<file path="src/rtl/prng_dice_roller.sv">
// prng_dice_roller: debounced push-button dice roller fed by the PRNG byte stream.
// A press plays a short animation, samples rand_in, reduces it to 1..FACES by
// repeated subtraction and holds the resulting face for the 7-segment decoder.
//
// Ports:
//   CLK      in   system clock, posedge
//   reset    in   asynchronous active-high reset
//   EN       in   synchronous enable; low returns to IDLE and clears outputs
//   rand_in  in   [7:0] random byte from the mux stage
//   roll_btn in   raw asynchronous push-button, active high
//   face     out  [3:0] animation face (ROLL), result (HOLD), else 0
//   valid    out  high while a final result is held
//   busy     out  high in ROLL and REDUCE
//   done     out  one-cycle pulse on entry to HOLD
module prng_dice_roller #(
  parameter logic [3:0]  FACES           = 4'd6,
  parameter logic [15:0] DEBOUNCE_CYCLES = 16'd50_000,
  parameter logic [23:0] STEP_CYCLES     = 24'd1_000_000,
  parameter logic [3:0]  ANIM_STEPS      = 4'd8
) (
  input  logic       CLK,
  input  logic       reset,
  input  logic       EN,
  input  logic [7:0] rand_in,
  input  logic       roll_btn,
  output logic [3:0] face,
  output logic       valid,
  output logic       busy,
  output logic       done
);

  localparam int unsigned FACE_W = 4;
  localparam int unsigned DB_W   = 16;
  localparam int unsigned CYC_W  = 24;
  localparam int unsigned STEP_W = 4;
  localparam int unsigned WORK_W = 8;

  typedef enum logic [1:0] {IDLE, ROLL, REDUCE, HOLD} state_t;

  // Button synchronizer and debouncer
  logic            sync1;
  logic            sync2;
  logic            db_level;
  logic            db_prev;
  logic [DB_W-1:0] db_cnt;
  logic            roll_req;

  // The counter tracks consecutive cycles the synchronized level disagrees with
  // the debounced level; any agreement restarts it.
  always_ff @(posedge CLK or posedge reset) begin
    if (reset) begin
      sync1    <= 1'b0;
      sync2    <= 1'b0;
      db_level <= 1'b0;
      db_prev  <= 1'b0;
      db_cnt   <= '0;
    end else begin
      sync1 <= roll_btn;
      sync2 <= sync1;
      if (!EN) begin
        db_level <= 1'b0;
        db_prev  <= 1'b0;
        db_cnt   <= '0;
      end else begin
        db_prev <= db_level;
        if (sync2 == db_level) begin
          db_cnt <= '0;
        end else if (db_cnt == DEBOUNCE_CYCLES - DB_W'(1)) begin
          db_level <= sync2;
          db_cnt   <= '0;
        end else begin
          db_cnt <= db_cnt + DB_W'(1);
        end
      end
    end
  end

  // One-cycle request in the cycle after the debounced level rises
  assign roll_req = db_level & ~db_prev;

  // FSM and datapath registers
  state_t             state;
  state_t             state_n;
  logic [FACE_W-1:0]  face_n;
  logic               valid_n;
  logic               busy_n;
  logic               done_n;
  logic [STEP_W-1:0]  step;
  logic [STEP_W-1:0]  step_n;
  logic [CYC_W-1:0]   cyc;
  logic [CYC_W-1:0]   cyc_n;
  logic [WORK_W-1:0]  work;
  logic [WORK_W-1:0]  work_n;

  always_ff @(posedge CLK or posedge reset) begin
    if (reset) begin
      state <= IDLE;
      face  <= '0;
      valid <= 1'b0;
      busy  <= 1'b0;
      done  <= 1'b0;
      step  <= '0;
      cyc   <= '0;
      work  <= '0;
    end else begin
      state <= state_n;
      face  <= face_n;
      valid <= valid_n;
      busy  <= busy_n;
      done  <= done_n;
      step  <= step_n;
      cyc   <= cyc_n;
      work  <= work_n;
    end
  end

  // Next-state and next-output logic
  always_comb begin
    state_n = state;
    face_n  = face;
    valid_n = valid;
    busy_n  = busy;
    done_n  = 1'b0;
    step_n  = step;
    cyc_n   = cyc;
    work_n  = work;

    if (!EN) begin
      state_n = IDLE;
      face_n  = '0;
      valid_n = 1'b0;
      busy_n  = 1'b0;
      step_n  = '0;
      cyc_n   = '0;
      work_n  = '0;
    end else begin
      unique case (state)
        IDLE: begin
          face_n  = '0;
          valid_n = 1'b0;
          busy_n  = 1'b0;
          if (roll_req) begin
            state_n = ROLL;
            face_n  = FACE_W'(1);
            busy_n  = 1'b1;
            step_n  = '0;
            cyc_n   = '0;
          end
        end
        ROLL: begin
          if (cyc == STEP_CYCLES - CYC_W'(1)) begin
            cyc_n = '0;
            if (step == ANIM_STEPS - STEP_W'(1)) begin
              // Last ROLL edge: sample the random byte
              work_n  = rand_in;
              state_n = REDUCE;
              face_n  = '0;
            end else begin
              step_n = step + STEP_W'(1);
              face_n = (face == FACES) ? FACE_W'(1) : face + FACE_W'(1);
            end
          end else begin
            cyc_n = cyc + CYC_W'(1);
          end
        end
        REDUCE: begin
          if (work >= WORK_W'(FACES)) begin
            work_n = work - WORK_W'(FACES);
          end else begin
            // work < FACES <= 15, so the low nibble is the whole remainder
            face_n  = work[3:0] + FACE_W'(1);
            valid_n = 1'b1;
            busy_n  = 1'b0;
            done_n  = 1'b1;
            state_n = HOLD;
          end
        end
        HOLD: begin
          if (roll_req) begin
            state_n = ROLL;
            face_n  = FACE_W'(1);
            valid_n = 1'b0;
            busy_n  = 1'b1;
            step_n  = '0;
            cyc_n   = '0;
          end
        end
        default: begin
          state_n = IDLE;
          face_n  = '0;
          valid_n = 1'b0;
          busy_n  = 1'b0;
          step_n  = '0;
          cyc_n   = '0;
          work_n  = '0;
        end
      endcase
    end
  end

endmodule

</file>
<file path="config.mk">
export PLATFORM = asap7
export DESIGN_NAME = prng_dice_roller
export DESIGN_NICKNAME = d
export VERILOG_FILES = /design/src/rtl/prng_dice_roller.sv
export SDC_FILE = /design/constraint.sdc
export NUM_CORES = 1
export LEC_CHECK = 0
export BUFFER_PORTS_ARGS = -buffer_cell BUFx2_ASAP7_75t_R
export CORE_ASPECT_RATIO = 0.5
export CORE_MARGIN = 0.5
export CORE_UTILIZATION = 30
export CORNER = BC
export CTS_CLUSTER_DIAMETER = 50
export DETAILED_ROUTE_END_ITERATION = 8
export GPL_ROUTABILITY_DRIVEN = 0
export HOLD_SLACK_MARGIN = 3.0
export PLACE_DENSITY = 0.57
export SETUP_SLACK_MARGIN = 20.0
export SLEW_MARGIN = 25
export SYNTH_ARGS = -nofsm -noshare
export SYNTH_HDL_FRONTEND = slang
export SYNTH_SLANG_ARGS = --single-unit
</file>
<file path="constraint.sdc">
# times in ps, capacitances in fF
create_clock -name CLK -period 260 [get_ports CLK]
set_clock_uncertainty 10 [all_clocks]
set_input_delay 78 -clock CLK [delete_from_list [all_inputs] [get_ports CLK]]
set_output_delay 78 -clock CLK [all_outputs]
set_load 1 [all_outputs]
</file>
==> impl_metrics.env <==
export IMPL_total_switching_power_mw=0.468
export IMPL_power_density_nw_per_um2=19700
export IMPL_worst_r2r_cell_count=6
export IMPL_synth_yosys_seq_area_share=0.466
export IMPL_grt_usage=0.0594
export IMPL_m2Wirelength_microns=434
export IMPL_first_global_vias=3343
export IMPL_report_final_hold_viol_count=0
export IMPL_worstPathMaxFanout=4
export IMPL_drcViolationCount=0
export IMPL_ys_warnings_count=1
export IMPL_route_top_layer_used="M5"
export IMPL_power_total_mw=1.21
export IMPL_dr_wl_m4_microns=66
export IMPL_io_pins=19
export IMPL_worst_r2r_endpoint="db_cnt[15]$_DFF_PP0_"
export IMPL_drt_pre_antenna_iters=4
export IMPL_fin_crit_ps=234
export IMPL_internal_power_mw=0.747
export IMPL_cts_root_buffer_cell="BUFx4_ASAP7_75t_R"
export IMPL_setup_repair_after_global_routing_missed_its_margin="false"
export IMPL_clock_power_share=0.254
export IMPL_synth_cell_types=35
export IMPL_hold_path_endpoint="sync1$_DFF_PP0_"
export IMPL_cts_hold_buffers=0
export IMPL_num_vias=3699
export IMPL_worst_setup_path_start_kind="flip-flop"
export IMPL_ir_worst_vdd_v=0.00442
export IMPL_p_leak_nw=28.9
export IMPL_cp_arrival_ps=256
export IMPL_drt_total_wl_microns=967
export IMPL_critical_path_endpoint_type="flip-flop"
export IMPL_path_class="reg2reg"
export IMPL_netSwitchingFraction=0.386
export IMPL_initial_utilization=0.308
export IMPL_cts_repair_resized=0
export IMPL_synth_top_cells_by_area="DFFASRHQNx1_ASAP7_75t_R (47%), OAI21x1_ASAP7_75t_R (5.5%), AND3x1_ASAP7_75t_R (5.0%), OR3x1_ASAP7_75t_R (4.6%), AO21x1_ASAP7_75t_R (3.5%)"
export IMPL_rows=34
export IMPL_synth_area_sq_um=52.9
export IMPL_slew_limit_headroom=0.733
export IMPL_grt_max_degree=31
export IMPL_area_delta_synth_final_pct=16.7
export IMPL_final_nets=475
export IMPL_clock_sinks=65
export IMPL_clock_path_buffers=2
export IMPL_place_hpwl_microns=696
export IMPL_core_sq_um=172
export IMPL_cts_tree="done"
export IMPL_sequential_cell_area_in_the_final_layout_sq_um=24.6
export IMPL_yosysTopAreaCell="DFFASRHQNx1_ASAP7_75t_R"
export IMPL_final_max_slew_violation_count=0
export IMPL_timing_worst_slew_pin_value_ps=85.5
export IMPL_grt_overflow=0
export IMPL_maxClockFrequency_mhz=4270
export IMPL_worstSkewPairLatency_ps=46
export IMPL_max_cap_violations=0
export IMPL_min_path_cells=1
export IMPL_cts_clk_slew_worst_paths_ps=16
export IMPL_yosys_register_bits=65
export IMPL_r2r_slack_ps=26
export IMPL_cts_setup_buffers=0
export IMPL_htreeDepth=3
export IMPL_fp_dieArea_sq_um=206
export IMPL_m3_wl_post_dr_microns=450
export IMPL_insertedDiodeCount=0
export IMPL_setup_viol=0
export IMPL_syn_avg_cell_area_sq_um=0.146
export IMPL_dp_cells=514
export IMPL_cts_buf_count=9
export IMPL_r2r_start="db_cnt[2]$_DFF_PP0_"
export IMPL_via_per_inst=6.91
export IMPL_route_antenna_remaining_nets=0
export IMPL_netlist_area_leader_share=0.466
export IMPL_detailedRoute_firstIterationViolations=127
export IMPL_period_share=0.900
export IMPL_post_route_cells_drive_above_1_share=0.263
export IMPL_run_status="finished clean"
export IMPL_final_cell_count_no_fill=535
export IMPL_fillCellCount=847
export IMPL_die_x_microns=19.8
export IMPL_min_from="roll_btn"
export IMPL_hold_path_class="in2reg"
export IMPL_place_port_buffers=18
export IMPL_die_h_microns=10.4
export IMPL_setup_tns_ps=0
export IMPL_drt_wirelength_per_cell_microns=1.81
export IMPL_multi_input_comb_area_sq_um=25.5
export IMPL_power_sequential_fraction=0.301
export IMPL_pwr_share_comb=0.445
export IMPL_gate_count_after_technology_mapping=363
export IMPL_cp_required_ps=282
export IMPL_grt_pass1_wl_microns=1580
-- critical path: stages, from the launching register on --
cell and delay [ps]:
DFFASRHQNx1_ASAP7_75t_R 49, OR4x1_ASAP7_75t_R 32, OR5x1_ASAP7_75t_R 43, OR3x1_ASAP7_75t_R 31, OR3x1_ASAP7_75t_R 28, XNOR2x1_ASAP7_75t_R 11
AND2x4_ASAP7_75t_R 15
-- cell usage in the layout, fill, tap and decap left out, types with 9 or more instances in the layout --
master and instances:
OA21x2_ASAP7_75t_R 13, AO32x1_ASAP7_75t_R 10, NOR2x1_ASAP7_75t_R 12, NAND2x1_ASAP7_75t_R 20
BUFx3_ASAP7_75t_R 20, BUFx2_ASAP7_75t_R 19, TIEHIx1_ASAP7_75t_R 65, OAI21x1_ASAP7_75t_R 25
OA211x2_ASAP7_75t_R 11, INVx1_ASAP7_75t_R 33, AO21x1_ASAP7_75t_R 21, AND3x1_ASAP7_75t_R 30
OR3x1_ASAP7_75t_R 28, OR2x2_ASAP7_75t_R 9, DFFASRHQNx1_ASAP7_75t_R 65, BUFx4_ASAP7_75t_R 9
AND2x2_ASAP7_75t_R 19
-- power by group through the flow --
stage               registers (mW)  logic (mW)  clock network [mW]
finish                       0.365       0.541               0.309
global route                 0.369       0.567               0.326
CTS                          0.373       0.524               0.314
detailed placement           0.379       0.523                   0
global placement             0.379       0.524                   0
floorplan                    0.374       0.452                   0
-- final cells by class --
cell class                      instances  area share
Tie cell                               65      0.0460
Multi-Input combinational cell        247       0.413
Sequential cell                        65       0.399
Inverter                               35      0.0253
Clock buffer                           14      0.0293
Timing Repair Buffer                   40      0.0543
Clock inverter                          1     0.00118
Tap cell                               68      0.0321
-- per-layer routing --
metal  vias up  track usage
M4          19       0.0163
M1        1416            -
M6           0            0
M3         131        0.105
M2        2133        0.156
M7           -            0
M5           0       0.0148
-- worst max-delay path by stage --
stage	cells past startpoint	to	start
5_1_grt	6	db_cnt[15]$_DFF_PP0_	db_cnt[2]$_DFF_PP0_
6_report	6	db_cnt[15]$_DFF_PP0_	db_cnt[2]$_DFF_PP0_
3_5_place_dp	6	work[7]$_DFFE_PP0P_	EN
3_3_place_gp	6	work[7]$_DFFE_PP0P_	EN
2_1_floorplan	7	db_cnt[15]$_DFF_PP0_	db_cnt[0]$_DFF_PP0_
4_1_cts	6	db_cnt[15]$_DFF_PP0_	db_cnt[1]$_DFF_PP0_
-- Yosys cell counts --
cell                     instances
OR5x1_ASAP7_75t_R                2
AO221x1_ASAP7_75t_R              2
OR2x2_ASAP7_75t_R                9
AOI21x1_ASAP7_75t_R              4
AND2x4_ASAP7_75t_R               1
BUFx3_ASAP7_75t_R                6
TIEHIx1_ASAP7_75t_R              1
OA31x2_ASAP7_75t_R               1
OAI22x1_ASAP7_75t_R              3
AO31x2_ASAP7_75t_R               1
XNOR2x2_ASAP7_75t_R              3
OA21x2_ASAP7_75t_R              13
OR3x1_ASAP7_75t_R               28
AND2x2_ASAP7_75t_R              19
AO21x1_ASAP7_75t_R              21
AO32x1_ASAP7_75t_R              10
NAND3x1_ASAP7_75t_R              1
OA211x2_ASAP7_75t_R             11
XOR2x2_ASAP7_75t_R               8
NAND2x1_ASAP7_75t_R             20
BUFx2_ASAP7_75t_R                9
AND5x1_ASAP7_75t_R               3
DFFASRHQNx1_ASAP7_75t_R         65
AND4x1_ASAP7_75t_R               6
XNOR2x1_ASAP7_75t_R              1
NOR2x1_ASAP7_75t_R              12
NOR3x1_ASAP7_75t_R               1
AO22x1_ASAP7_75t_R               2
INVx2_ASAP7_75t_R                1
AND3x1_ASAP7_75t_R              30
INVx1_ASAP7_75t_R               34
AOI211x1_ASAP7_75t_R             1
OAI21x1_ASAP7_75t_R             25
OR4x1_ASAP7_75t_R                8
AOI22x1_ASAP7_75t_R              1
-- per-stage QoR --
stage	instance area (sq um)	utilization	hold WS (ps)	worst slack, ps
final	61.8	0.359	19.4	25.9
after global routing	61.8	0.359	16.1	20.7
after CTS	61.2	0.356	17.9	20.9
after detailed placement	59.4	0.345	21.4	14.0
after global placement	59.4	0.345	21.0	17.2
after floorplan	55.7	-	20.8	16.3
-- sequential cells by signal (all words and copies together) (netlist names) --
name / count
done: 1
db_cnt: 16
busy: 1
cyc: 24
state: 2
db_prev: 1
valid: 1
db_level: 1
face: 4
work: 8
sync2: 1
step: 4
sync1: 1
-- cells by family after synthesis --
group | synth area share
AND/OR/NAND/NOR | 0.242
buffers and inverters | 0.0515
flip-flops | 0.466
other | 0.000827
XOR/XNOR | 0.0366
AO/OA/AOI/OAI | 0.203
Power figures use the tool's default switching activity.
